**config.mk**
```make
export PLATFORM = ihp-sg13g2
export DESIGN_NAME = display_scan_controller_flat
export DESIGN_NICKNAME = d
export VERILOG_FILES = /design/src/rtl/display_scan_controller_if.sv /design/src/rtl/display_scan_controller.sv /design/src/flat_wrapper.sv
export SDC_FILE = /design/constraint.sdc
export NUM_CORES = 1
export LEC_CHECK = 0
export BUFFER_PORTS_ARGS = -buffer_cell sg13g2_buf_2
export CAP_MARGIN = 10
export CELL_PAD_IN_SITES_DETAIL_PLACEMENT = 2
export CELL_PAD_IN_SITES_GLOBAL_PLACEMENT = 2
export CORE_MARGIN = 22
export CORE_UTILIZATION = 35
export CTS_CLUSTER_DIAMETER = 120
export DETAILED_ROUTE_END_ITERATION = 8
export PLACE_DENSITY_LB_ADDON = 0.1
export SLEW_MARGIN = 20
export SYNTH_ARGS = -nofsm -noshare
export SYNTH_HDL_FRONTEND = slang
export SYNTH_SLANG_ARGS = --single-unit
```
**constraint.sdc**
```tcl
create_clock -name i_clock -period 2.5 [get_ports i_clock]
set_input_delay 0.125 -clock i_clock [delete_from_list [all_inputs] [get_ports i_clock]]
set_output_delay 0.125 -clock i_clock [all_outputs]
set_load 0.02 [all_outputs]
```
**src/rtl/display_scan_controller_if.sv**
```systemverilog
// ---------------------------------------------------------------------------
// display_scan_controller_if
// Groups the digit sources and the display drive lines of the scan controller.
//   master : the surrounding system -- drives the digit data and display
//            options, and observes the display drive lines.
//   slave  : the scan controller -- reads the digit data and display options,
//            and drives anode/segment/dp plus the status outputs.
// Signals:
//   clock_digits, stopwatch_digits : BCD nibbles, nibble i = digit i (0 rightmost)
//   mode_sel    : 0 = clock digits, 1 = stopwatch digits
//   lz_en       : leading-zero blanking enable
//   dp_mask     : 1 = light decimal point of digit i
//   anode       : active-low digit enables
//   segment     : active-low {g,f,e,d,c,b,a}
//   dp          : active-low decimal point
//   digit_index : digit currently being scanned
//   frame_start : one-cycle pulse when a new frame snapshot is taken
//   active_mode : mode_sel captured for the current frame
// ---------------------------------------------------------------------------
interface display_scan_controller_if #(
    parameter int NUM_DIGITS = 8
);
    logic [4*NUM_DIGITS-1:0] clock_digits;
    logic [4*NUM_DIGITS-1:0] stopwatch_digits;
    logic                    mode_sel;
    logic                    lz_en;
    logic [NUM_DIGITS-1:0]   dp_mask;
    logic [NUM_DIGITS-1:0]   anode;
    logic [6:0]              segment;
    logic                    dp;
    logic [2:0]              digit_index;
    logic                    frame_start;
    logic                    active_mode;

    modport master (
        output clock_digits, stopwatch_digits, mode_sel, lz_en, dp_mask,
        input  anode, segment, dp, digit_index, frame_start, active_mode
    );

    modport slave (
        input  clock_digits, stopwatch_digits, mode_sel, lz_en, dp_mask,
        output anode, segment, dp, digit_index, frame_start, active_mode
    );
endinterface

```
**src/rtl/display_scan_controller.sv**
```systemverilog
// ---------------------------------------------------------------------------
// display_scan_controller
// Time-multiplexed scan of a multi-digit seven-segment display. Each frame
// starts with a one-cycle LOAD that snapshots the selected digit source and
// display options, then every digit gets BLANK_TICKS cycles with all anodes
// off followed by TICKS_PER_DIGIT cycles with its own anode on.
// Ports:
//   i_clock : system clock, rising edge
//   i_reset : synchronous, active-high
//   bus     : display_scan_controller_if.slave (data in, display drive out)
// All display outputs are registered and computed from the next state, so
// anode/segment/dp move on the same edge as the state transition.
// ---------------------------------------------------------------------------
module display_scan_controller #(
    parameter int NUM_DIGITS      = 8,
    parameter int TICKS_PER_DIGIT = 1000,
    parameter int BLANK_TICKS     = 16
) (
    input  logic                          i_clock,
    input  logic                          i_reset,
    display_scan_controller_if.slave      bus
);

    localparam int CNT_MAX = (TICKS_PER_DIGIT > BLANK_TICKS) ? TICKS_PER_DIGIT : BLANK_TICKS;
    localparam int CNT_W   = $clog2(CNT_MAX + 1);
    localparam logic [CNT_W-1:0] BLANK_LAST = CNT_W'(BLANK_TICKS - 1);
    localparam logic [CNT_W-1:0] ON_LAST    = CNT_W'(TICKS_PER_DIGIT - 1);
    localparam logic [2:0]       LAST_DIGIT = 3'(NUM_DIGITS - 1);

    typedef enum logic [1:0] {
        S_IDLE,
        S_LOAD,
        S_BLANK,
        S_ON
    } state_t;

    state_t                  r_state, w_state_next;
    logic [CNT_W-1:0]        r_tick, w_tick_next;
    logic [2:0]              r_digit, w_digit_next;

    logic [4*NUM_DIGITS-1:0] r_snap_data;
    logic                    r_snap_lz;
    logic [NUM_DIGITS-1:0]   r_snap_dp;

    logic [NUM_DIGITS-1:0]   r_anode, w_anode_next;
    logic [6:0]              r_segment, w_segment_next;
    logic                    r_dp, w_dp_next;
    logic                    r_frame_start, w_frame_start_next;
    logic                    r_active_mode;

    logic                    w_load;
    logic [3:0]              w_nib [NUM_DIGITS];
    logic [NUM_DIGITS-1:0]   w_nib_zero;
    logic [NUM_DIGITS-1:0]   w_lz_blank;

    function automatic logic [6:0] seg_decode(input logic [3:0] nib);
        logic [6:0] seg;
        case (nib)
            4'd0:    seg = 7'h40;
            4'd1:    seg = 7'h79;
            4'd2:    seg = 7'h24;
            4'd3:    seg = 7'h30;
            4'd4:    seg = 7'h19;
            4'd5:    seg = 7'h12;
            4'd6:    seg = 7'h02;
            4'd7:    seg = 7'h78;
            4'd8:    seg = 7'h00;
            4'd9:    seg = 7'h10;
            default: seg = 7'h3F;   // non-BCD nibble shows a dash
        endcase
        return seg;
    endfunction

    // Per-digit leading-zero blanking: digit i goes dark when it and every
    // more significant nibble of the snapshot are zero. Digit 0 always shows.
    genvar gi;
    generate
        for (gi = 0; gi < NUM_DIGITS; gi++) begin : g_digit
            assign w_nib[gi]      = r_snap_data[4*gi +: 4];
            assign w_nib_zero[gi] = (w_nib[gi] == 4'd0);
            if (gi == 0) begin : g_first
                assign w_lz_blank[gi] = 1'b0;
            end else begin : g_rest
                assign w_lz_blank[gi] = r_snap_lz && (&w_nib_zero[NUM_DIGITS-1:gi]);
            end
        end
    endgenerate

    // Next-state and next-output logic.
    always_comb begin
        w_state_next = r_state;
        w_tick_next  = r_tick;
        w_digit_next = r_digit;

        case (r_state)
            S_IDLE: begin
                w_state_next = S_LOAD;
                w_tick_next  = '0;
                w_digit_next = 3'd0;
            end
            S_LOAD: begin
                w_state_next = S_BLANK;
                w_tick_next  = '0;
                w_digit_next = 3'd0;
            end
            S_BLANK: begin
                if (r_tick == BLANK_LAST) begin
                    w_state_next = S_ON;
                    w_tick_next  = '0;
                end else begin
                    w_tick_next = r_tick + CNT_W'(1);
                end
            end
            S_ON: begin
                if (r_tick == ON_LAST) begin
                    w_tick_next = '0;
                    if (r_digit == LAST_DIGIT) begin
                        w_state_next = S_LOAD;
                        w_digit_next = 3'd0;
                    end else begin
                        w_state_next = S_BLANK;
                        w_digit_next = r_digit + 3'd1;
                    end
                end else begin
                    w_tick_next = r_tick + CNT_W'(1);
                end
            end
            default: begin
                w_state_next = S_IDLE;
                w_tick_next  = '0;
                w_digit_next = 3'd0;
            end
        endcase

        w_load             = (w_state_next == S_LOAD);
        w_frame_start_next = w_load;
        w_anode_next       = '1;
        w_segment_next     = 7'h7F;
        w_dp_next          = 1'b1;

        // ON is never entered straight from LOAD, so the current snapshot
        // registers are already valid whenever the next state is ON.
        if (w_state_next == S_ON) begin
            w_dp_next = ~r_snap_dp[w_digit_next];
            if (!w_lz_blank[w_digit_next]) begin
                w_anode_next   = ~(NUM_DIGITS'(1) << w_digit_next);
                w_segment_next = seg_decode(w_nib[w_digit_next]);
            end
        end
    end

    always_ff @(posedge i_clock) begin
        if (i_reset) begin
            r_state       <= S_IDLE;
            r_tick        <= '0;
            r_digit       <= 3'd0;
            r_snap_data   <= '0;
            r_snap_lz     <= 1'b0;
            r_snap_dp     <= '0;
            r_anode       <= '1;
            r_segment     <= 7'h7F;
            r_dp          <= 1'b1;
            r_frame_start <= 1'b0;
            r_active_mode <= 1'b0;
        end else begin
            r_state       <= w_state_next;
            r_tick        <= w_tick_next;
            r_digit       <= w_digit_next;
            r_anode       <= w_anode_next;
            r_segment     <= w_segment_next;
            r_dp          <= w_dp_next;
            r_frame_start <= w_frame_start_next;
            if (w_load) begin
                r_active_mode <= bus.mode_sel;
                r_snap_data   <= bus.mode_sel ? bus.stopwatch_digits : bus.clock_digits;
                r_snap_lz     <= bus.lz_en;
                r_snap_dp     <= bus.dp_mask;
            end
        end
    end

    assign bus.anode       = r_anode;
    assign bus.segment     = r_segment;
    assign bus.dp          = r_dp;
    assign bus.digit_index = r_digit;
    assign bus.frame_start = r_frame_start;
    assign bus.active_mode = r_active_mode;

endmodule

```
**src/flat_wrapper.sv**
```systemverilog
// flat-port wrapper written by rule: the top's interface ports become plain ports
module display_scan_controller_flat 
#(
    parameter int NUM_DIGITS      = 8,
    parameter int TICKS_PER_DIGIT = 1000,
    parameter int BLANK_TICKS     = 16
)
  (i_clock, i_reset, bus_clock_digits, bus_stopwatch_digits, bus_mode_sel, bus_lz_en, bus_dp_mask, bus_anode, bus_segment, bus_dp, bus_digit_index, bus_frame_start, bus_active_mode);
  display_scan_controller_if #(.NUM_DIGITS(NUM_DIGITS)) bus_i ();
  input  logic i_clock;
  input  logic i_reset;
  input wire logic [$bits(bus_i.clock_digits)-1:0] bus_clock_digits;
  input wire logic [$bits(bus_i.stopwatch_digits)-1:0] bus_stopwatch_digits;
  input wire logic [$bits(bus_i.mode_sel)-1:0] bus_mode_sel;
  input wire logic [$bits(bus_i.lz_en)-1:0] bus_lz_en;
  input wire logic [$bits(bus_i.dp_mask)-1:0] bus_dp_mask;
  output wire logic [$bits(bus_i.anode)-1:0] bus_anode;
  output wire logic [$bits(bus_i.segment)-1:0] bus_segment;
  output wire logic [$bits(bus_i.dp)-1:0] bus_dp;
  output wire logic [$bits(bus_i.digit_index)-1:0] bus_digit_index;
  output wire logic [$bits(bus_i.frame_start)-1:0] bus_frame_start;
  output wire logic [$bits(bus_i.active_mode)-1:0] bus_active_mode;
  assign bus_i.clock_digits = bus_clock_digits;
  assign bus_i.stopwatch_digits = bus_stopwatch_digits;
  assign bus_i.mode_sel = bus_mode_sel;
  assign bus_i.lz_en = bus_lz_en;
  assign bus_i.dp_mask = bus_dp_mask;
  assign bus_anode = bus_i.anode;
  assign bus_segment = bus_i.segment;
  assign bus_dp = bus_i.dp;
  assign bus_digit_index = bus_i.digit_index;
  assign bus_frame_start = bus_i.frame_start;
  assign bus_active_mode = bus_i.active_mode;
  display_scan_controller #(.NUM_DIGITS(NUM_DIGITS), .TICKS_PER_DIGIT(TICKS_PER_DIGIT), .BLANK_TICKS(BLANK_TICKS)) u_core (.i_clock(i_clock), .i_reset(i_reset), .bus(bus_i));
endmodule
```
==> results of run 1 <==
synthesized netlist by cell type, drive strengths merged, types with 9 or more instances:
cell	count	area share (%)
nand2	77	7.1
and3	9	1.4
dfrbpq	74	46
nor2b	41	4.7
inv	14	0.96
a21oi	69	8.0
nand3	19	2.2
or2	9	1.0
o21ai	57	6.5
nand2b	9	1.0
nor2	64	5.9
a221oi	10	1.8
buf	47	4.4
worst max-delay path by stage:
stage | start | end | slack, ns | cells past startpoint
finish | u_core.r_tick[0]$_SDFF_PP0_ | u_core.bus.segment[1]$_SDFF_PP1_ | 0.26 | 9
global placement | u_core.r_tick[7]$_SDFF_PP0_ | u_core.bus.anode[2]$_SDFF_PP1_ | 0.27 | 10
floorplan | u_core.r_tick[7]$_SDFF_PP0_ | u_core.bus.segment[3]$_SDFF_PP1_ | 0.54 | 11
CTS | u_core.r_tick[8]$_SDFF_PP0_ | u_core.bus.anode[6]$_SDFF_PP1_ | 0.1 | 10
global route | u_core.r_tick[0]$_SDFF_PP0_ | u_core.bus.segment[3]$_SDFF_PP1_ | 0.02 | 11
detailed placement | u_core.r_tick[7]$_SDFF_PP0_ | u_core.bus.anode[6]$_SDFF_PP1_ | 0.11 | 10
layout make-up:
class	instances	area (µm²)
Tie cell	74	537
Clock buffer	17	749
Inverter	14	76.2
Sequential cell	74	3630
Fill cell	1505	11900
Clock inverter	6	32.7
Multi-Input combinational cell	423	3900
Timing Repair Buffer	159	1390
stage by stage:
step	instances	setup WS (ns)	instance area (µm²)	hold WS, ns	util (%)
floorplan	632	0.535	8490	0.235	-
global placement	735	0.269	9410	0.289	42.3
detailed placement	735	0.113	9410	0.292	42.3
CTS	764	0.0992	10300	0.00632	46.3
global route	767	0.0231	10300	0.0111	46.4
finish	767	0.258	10300	0.0180	46.4
layer usage:
metal	GRT usage, %	vias up
Metal5	0	-
Metal4	0.174	2
Metal3	11.9	44
Metal2	19.1	1955
Metal1	-	2298
cells by family after synthesis:
family | share of synthesized area (%)
and+or+nand+nor | 27.9
xor gates and xnor gates | 2.01
buffers and inverters | 5.31
AOI/OAI and AO/OA | 17.5
DFF | 45.5
other | 0.0912
muxes | 1.60
worst min-delay path, stage by stage:
cell and delay (ns):
buf_2 0.06, nand2_1 0.03, a21oi_1 0.06
registers in the layout, summed over array words and instances, names as in the netlist:
| signal | cells |
|---|---|
| u_core.bus.dp | 1 |
| u_core.bus.digit_index | 3 |
| u_core.r_snap_lz | 1 |
| u_core.r_snap_dp | 8 |
| u_core.bus.active_mode | 1 |
| u_core.r_state | 2 |
| u_core.bus.frame_start | 1 |
| u_core.bus.anode | 8 |
| u_core.r_tick | 10 |
| u_core.bus.segment | 7 |
| u_core.r_snap_data | 32 |
where the power goes:
group	switching, mW	internal, mW
clock network	0.409	0.964
registers	0.0582	1.69
logic	0.221	0.158
what timing repair did:
item / in CTS / in global routing
endpoints found under the setup margin: 0 / 15
setup buffers: 0 / 3
hold buffers: 6 / 0
hold endpoints to repair: 6 / 0
==> impl_metrics.tcl, run 1 <==
set metrics [dict create \
    max_cap_viol_count 0 \
    cts_resized 0 \
    insertion_delay_ns 0.30 \
    cpPeakStageDelay_ns 0.35 \
    drv_fanout 1 \
    metal3_length_mm 9.23 \
    ir_drop_mv 5.49 \
    hold_viol 0 \
    critical_path_class "reg -> reg" \
    worstRegToRegCells 9 \
    timing.fmax_mhz 446 \
    route.top_layer_used "Metal5" \
    avgSynthCellArea_um2 14.2 \
    grt_pass1_wl_mm 33.1 \
    finalCritPeriodShare_pct 89.7 \
    clockRootBuffer "buf_8" \
    fin_nets 839 \
    die_w_um 195 \
    p_leak_nw 779 \
    slew_viol_final 0 \
    cp-start-kind "register" \
    violations "fanout limit" \
    cts.path.max_buffers 2 \
    grt_pass1_vias 4828 \
    cts.sinks 74 \
    wl_metal4_um 251 \
    diodes 0 \
    critPathTopFamily "simple AND/OR/NAND/NOR gates" \
    synth_warnings 1 \
    hpwlAfterDp_mm 17.1 \
    detail-route-antenna-nets 0 \
    hold_start "bus_dp_mask[7]" \
    critical_path.max_fanout 8 \
    slew_headroom_pct 84.6 \
    drt_iter0_drc 188 \
    syn_inst 559 \
    htreeDepth 4 \
    io_pins 97 \
    vias 4299 \
    status "finished, violations left" \
    tns_ns 0 \
    tritoncts "done" \
    initial_core_util_pct 35.8 \
    syn_area_um2 7960 \
    critPathCaptureType "register" \
    metal2Wirelength_mm 11.4 \
    path_clk_slew_ns 0.03 \
    cts_buffers 17 \
    taps 0 \
    synth_seq_cells 74 \
    skew_ns 0.00857 \
    routed_wl_mm 20.9 \
    syn2layout_area_growth_pct 29.6 \
    rsz0062_at_grt "no" \
    die_area_um2 37900 \
    globalplace.congestion 0.584 \
    reg2reg_from "u_core.r_tick[0]$_SDFF_PP0_" \
    drc 0 \
    power_density_nw_per_um2 339 \
    crit_chain "nand3_1, or4_1, xnor2_1, and2_1, or2_1, a22oi_1, nor2b_1, mux2_1, o21ai_1" \
    r2r_end "u_core.bus.segment[1]$_SDFF_PP1_" \
    die_y_um 195 \
    slowest_stage "or4_1" \
    drive_gt1_share_pct 15.9 \
    drt_pass1_iterations 4 \
    hold-path-endpoint "u_core.r_snap_dp[7]$_SDFFE_PP0P_" \
    ys_seq_area_share_pct 45.5 \
    wl_per_cell_um 27.2 \
    yosys.cell_types.count 32 \
    synth-main-ff-cell "dfrbpq_1" \
    routed_via_density 5.60 \
    rrSetupSlack_ns 0.26 \
    hold_path_depth 3 \
    worst_slew_pin_slew_ns 0.387 \
    crit_arrival_ns 2.42 \
    io_buffers 96 \
    overflow 0 \
    hold_path_class "in -> reg" \
    period_needed_ns 2.24 \
    required_ns 2.68 \
    final_common_cell "buf_2" \
    grt_max_degree 17 \
    power.total_mw 3.50 \
    rows 39 \
    core_area_um2 22200 \
    setup_violations 0 \
    grt_use_total_pct 7.58 \
    antenna_found_initial 0 \
    path_buf_inv 0 \
    mostFrequentLayoutCells "buf_2, nand2_1, dfrbpq_1, tiehi, a21oi_1" \
]
No activity file was read; power rests on OpenSTA's default activity.
==> run 2: changes to the inputs <==
- CELL_PAD_IN_SITES_DETAIL_PLACEMENT: 2 -> 0
- CELL_PAD_IN_SITES_GLOBAL_PLACEMENT: 2 -> 1
- CORE_MARGIN: 22 -> 20
- CORE_UTILIZATION: 35 -> 39
- clock period: 2.5 -> 2 ns (I/O delays scaled with it)
==> impl_metrics.tcl, run 2 (synthesis results as in run 1) <==
set metrics [dict create \
    final_common_cell "buf_2" \
    clockRootBuffer "buf_8" \
    tns_ns 0 \
    detail-route-antenna-nets 0 \
    combPwrFrac_pct 11.4 \
    setup_violations 0 \
    slew_viol_final 0 \
    die_w_um 183 \
    p_leak_nw 628 \
    drt_pass1_iterations 4 \
    io_pins 97 \
    status "finished, violations left" \
    die_y_um 183 \
    cts.sinks 74 \
    htreeDepth 4 \
    overflow 0 \
    dpl.cell_count 754 \
    reg2reg_from "u_core.r_tick[5]$_SDFF_PP0_" \
    hold_slack_ns 0.0139 \
    cts.path.max_buffers 2 \
    grt_max_degree 17 \
    swShare_pct 19.2 \
    worst_slew_pin_slew_ns 0.299 \
    io_buffers 96 \
    crit_arrival_ns 2.06 \
    instances_no_fill 809 \
    placed_area_um2 9620 \
    syn2layout_area_growth_pct 35.5 \
    cp-start-kind "register" \
    fin_nets 881 \
    hold_viol 0 \
    routed_via_density 5.46 \
    path_clk_slew_ns 0.03 \
    required_ns 2.17 \
    hold-path-endpoint "u_core.r_snap_data[16]$_SDFFE_PP0P_" \
    finalCritPeriodShare_pct 94.4 \
    initial_core_util_pct 39.9 \
    drv_fanout 1 \
    pwr-share-seq_pct 49.7 \
    antenna_found_initial 0 \
    nFillCells 1165 \
    routed_wl_mm 18.6 \
    diodes 0 \
    rrSetupSlack_ns 0.11 \
    p_int_mw 3.54 \
    insertion_delay_ns 0.29 \
    timing.fmax_mhz 530 \
    drive_gt1_share_pct 18.7 \
    wl_per_cell_um 23.0 \
    skew_ns 0.00710 \
    worstRegToRegCells 13 \
    postLayoutCellArea_um2 10800 \
    r2r_end "u_core.bus.segment[3]$_SDFF_PP1_" \
    power_density_nw_per_um2 406 \
    switchingPower_mw 0.839 \
    tritoncts "done" \
    drc 0 \
    max_cap_viol_count 0 \
    slew_headroom_pct 88.1 \
    critical_path_class "reg -> reg" \
    taps 0 \
    postLayoutSetupSlackWorst_ns 0.113 \
    dp_slack_ns -0.0432 \
    ir_drop_mv 6.53 \
    cts_buffers 17 \
    rows 37 \
    drt_iter0_drc 227 \
    hold_path_depth 2 \
    vias 4414 \
    hpwlAfterDp_mm 15.2 \
    metal2Wirelength_mm 9.40 \
    period_needed_ns 1.89 \
    largest_reg_flops 32 \
    die_area_um2 33400 \
    critPathCaptureType "register" \
    grt_pass1_vias 4617 \
    power_frac_clock_pct 38.9 \
    grt_use_total_pct 7.68 \
    hold_start "i_reset" \
    power.total_mw 4.38 \
    wl_metal4_um 764 \
    critical_path.max_fanout 4 \
    reg_top3 "u_core.r_snap_data (32), u_core.r_tick (10)" \
    metal3_length_mm 8.44 \
    violations "fanout limit" \
    final_util_pct 54.1 \
    hold_path_class "in -> reg" \
    grt_pass1_wl_mm 29.5 \
    top_register "u_core.r_snap_data" \
    globalplace.congestion 0.548 \
    mostFrequentLayoutCells "buf_2, buf_1, nand2_1" \
    core_area_um2 19900 \
]
run 2: cell type report:
type	count	area (µm²)	share of cell area, %
Timing Repair Buffer	201	1820	16.9
Inverter	14	76.2	0.707
Clock inverter	6	32.7	0.303
Clock buffer	17	749	6.95
Multi-Input combinational cell	423	3940	36.5
Tie cell	74	537	4.98
Sequential cell	74	3630	33.7
run 2: power by group through the flow:
stage / clock network [mW] / registers [mW] / logic, mW
after floorplan: 0 / 2.16 / 0.305
after global placement: 0 / 2.19 / 0.469
after detailed placement: 0 / 2.19 / 0.476
after CTS: 1.73 / 2.18 / 0.488
after global routing: 1.79 / 2.19 / 0.565
final: 1.70 / 2.18 / 0.500
run 2: worst max-delay path, cell delays in order, from the launching register on:
cell	delay [ns]
dfrbpq_2	0.19
nand4_1	0.14
buf_2	0.13
nor4_2	0.21
buf_2	0.14
and3_1	0.14
or2_1	0.08
and2_2	0.12
a221oi_1	0.05
buf_2	0.12
a21o_2	0.15
buf_2	0.09
a221oi_1	0.14
o21ai_1	0.07
run 2: repair_timing:
action,in CTS,in global routing
gates resized for setup,0,19
setup buffers,8,16
cloned,0,0
pin swaps,3,13
hold buffers,9,0
endpoints found under the hold margin,9,0
setup endpoints to repair,1,17
run 2: how the worst max path moves through the flow:
stage	from	end	slack [ns]	cells after the start
after floorplan	u_core.r_tick[7]$_SDFF_PP0_	u_core.bus.segment[3]$_SDFF_PP1_	0.04	11
after global placement	u_core.r_tick[0]$_SDFF_PP0_	u_core.bus.segment[1]$_SDFF_PP1_	-0.02	9
after detailed placement	u_core.r_tick[0]$_SDFF_PP0_	u_core.bus.segment[1]$_SDFF_PP1_	-0.04	10
after CTS	u_core.r_tick[0]$_SDFF_PP0_	u_core.bus.segment[3]$_SDFF_PP1_	0.04	10
after global routing	u_core.r_tick[5]$_SDFF_PP0_	u_core.bus.segment[3]$_SDFF_PP1_	-0.03	12
final	u_core.r_tick[5]$_SDFF_PP0_	u_core.bus.segment[3]$_SDFF_PP1_	0.11	13
run 2: metal layers:
| layer | up-vias | part of all wire (%) | global-route usage (%) |
|---|---|---|---|
| Metal1 | 2371 | - | - |
| Metal2 | 1901 | 51 | 18.4 |
| Metal3 | 142 | 45 | 12.7 |
| Metal4 | 0 | 4.1 | 0.310 |
| Metal5 | - | 0 | 0 |
==> run 3: changes to the inputs <==
- MAX_ROUTING_LAYER: unset -> Metal4
==> impl_metrics.tcl, run 3 (synthesis results as in run 1) <==
set metrics [dict create \
    status "finished, violations left" \
    violations "fanout limit" \
    largest_reg_flops 32 \
    finalCritPeriodShare_pct 93.8 \
    rows 37 \
    worstRegToRegCells 11 \
    hold_viol 0 \
    slew_headroom_pct 88.0 \
    cts.sinks 74 \
    required_ns 2.18 \
    ir_drop_mv 6.15 \
    max_cap_viol_count 0 \
    nFillCells 1166 \
    hold_path_depth 5 \
    timing.fmax_mhz 533 \
    wl_per_cell_um 23.1 \
    power_density_nw_per_um2 408 \
    crit_chain "nand3_1, buf_2, nor4_2, or3_1, nand3_1, nand2b_1, a221oi_1, a21o_2, buf_2, a221oi_1, o21ai_1" \
    cpPeakStageDelay_ns 0.21 \
    tritoncts "done" \
    critPathTopFamily "simple AND/OR/NAND/NOR gates" \
    initial_core_util_pct 39.9 \
    die_w_um 183 \
    routed_wl_mm 18.5 \
    crit_arrival_ns 2.06 \
    slowest_stage "dfrbpq_2" \
    hold_path_class "in -> reg" \
    io_pins 97 \
    globalplace.congestion 0.682 \
    hpwlAfterDp_mm 15.2 \
    setup_violations 0 \
    top_register "u_core.r_snap_data" \
    routed_via_density 5.45 \
    vias 4370 \
    overflow 0 \
    drt_iter0_drc 243 \
    skew_ns 0.0268 \
    grt_pass1_vias 4638 \
    cts.path.max_buffers 2 \
    fin_nets 874 \
    worst_slew_pin_slew_ns 0.302 \
    antenna_found_initial 0 \
    core_area_um2 19900 \
    instances_no_fill 802 \
    slew_viol_final 0 \
    grt_use_total_pct 10.7 \
    path_depth 11 \
    die_area_um2 33400 \
    path_buf_inv 2 \
    critical_path.max_fanout 5 \
    diodes 0 \
    critical_path_class "reg -> reg" \
    die_y_um 183 \
    drive_gt1_share_pct 18.0 \
    reg_top3 "u_core.r_snap_data (32), u_core.r_tick (10)" \
    drv_fanout 1 \
    drc 0 \
    detail-route-antenna-nets 0 \
    regArea_um2 3630 \
    cts_buffers 17 \
    insertion_delay_ns 0.31 \
    power.total_mw 4.38 \
    io_buffers 96 \
    drt_pass1_iterations 4 \
    taps 0 \
    mostFrequentLayoutCells "buf_2, nand2_1, tiehi" \
    rsz0062_at_grt "no" \
    final_common_cell "buf_2" \
    clockRootBuffer "buf_8" \
    grt_pass1_wl_mm 29.6 \
    dpl.cell_count 754 \
    multi_input_area_um2 3920 \
    period_needed_ns 1.88 \
    p_leak_nw 632 \
    path_clk_slew_ns 0.03 \
    final_util_pct 53.8 \
    cp-start-kind "register" \
    htreeDepth 4 \
    syn2layout_area_growth_pct 34.8 \
    grt_max_degree 17 \
    critPathCaptureType "register" \
    hold_slack_ns 0.0854 \
]
## run 3: changes by cell type in the layout (fill, tap and decap cells not counted), sizes merged
cell and change:
dlygate4sd3 +1, buf -8
## run 3: power by group
part           internal [mW]  switching (mW)
logic                  0.224           0.271
registers               2.11          0.0682
clock network           1.21           0.499
total                   3.54           0.839
## run 3: repair_timing
item	CTS	global route
resized for setup	0	14
pin swaps	3	12
hold buffers	9	1
setup buffers	8	8
hold endpoints to repair	9	1
cloned	0	0
setup endpoints to repair	1	20
## run 3: tightest hold or removal path, stage by stage
cell     delay (ns)
buf_2          0.06
a21oi_1        0.07
nand2_1        0.06
o21ai_1        0.04
nor2_1         0.03
## run 3: layout make-up
type	instances	share of cell area, %
Sequential cell	74	33.9
Timing Repair Buffer	194	16.6
Multi-Input combinational cell	423	36.5
Clock buffer	17	6.99
Inverter	14	0.710
Tie cell	74	5.01
Clock inverter	6	0.304
## run 3: through the flow
stage | setup WS [ns] | setup TNS, ns | area, µm²
after detailed placement | -0.0432 | -0.0432 | 9620
after global placement | -0.0196 | -0.0196 | 9620
after global routing | 0.00402 | 0 | 10700
after floorplan | 0.0350 | 0 | 8490
after CTS | 0.0380 | 0 | 10600
final | 0.123 | 0 | 10700
## run 3: per-layer routing
layer / routed length, µm / share of wire [%] / global-route usage, %
Metal4: 664 / 3.6 / 0.310
Metal3: 8420 / 45 / 12.6
Metal5: 0 / 0 / -
Metal2: 9450 / 51 / 18.5
## run 3: worst paths after layout
check / start / endpoint / slack, ns
worst max-delay path: u_core.r_tick[1]$_SDFF_PP0_ / u_core.bus.segment[3]$_SDFF_PP1_ / 0.12
worst min-delay path: bus_stopwatch_digits[29] / u_core.r_snap_data[29]$_SDFFE_PP0P_ / 0.09
worst max register to register: u_core.r_tick[1]$_SDFF_PP0_ / u_core.bus.segment[3]$_SDFF_PP1_ / 0.12
worst min register to register: u_core.r_tick[0]$_SDFF_PP0_ / u_core.r_tick[0]$_SDFF_PP0_ / 0.29
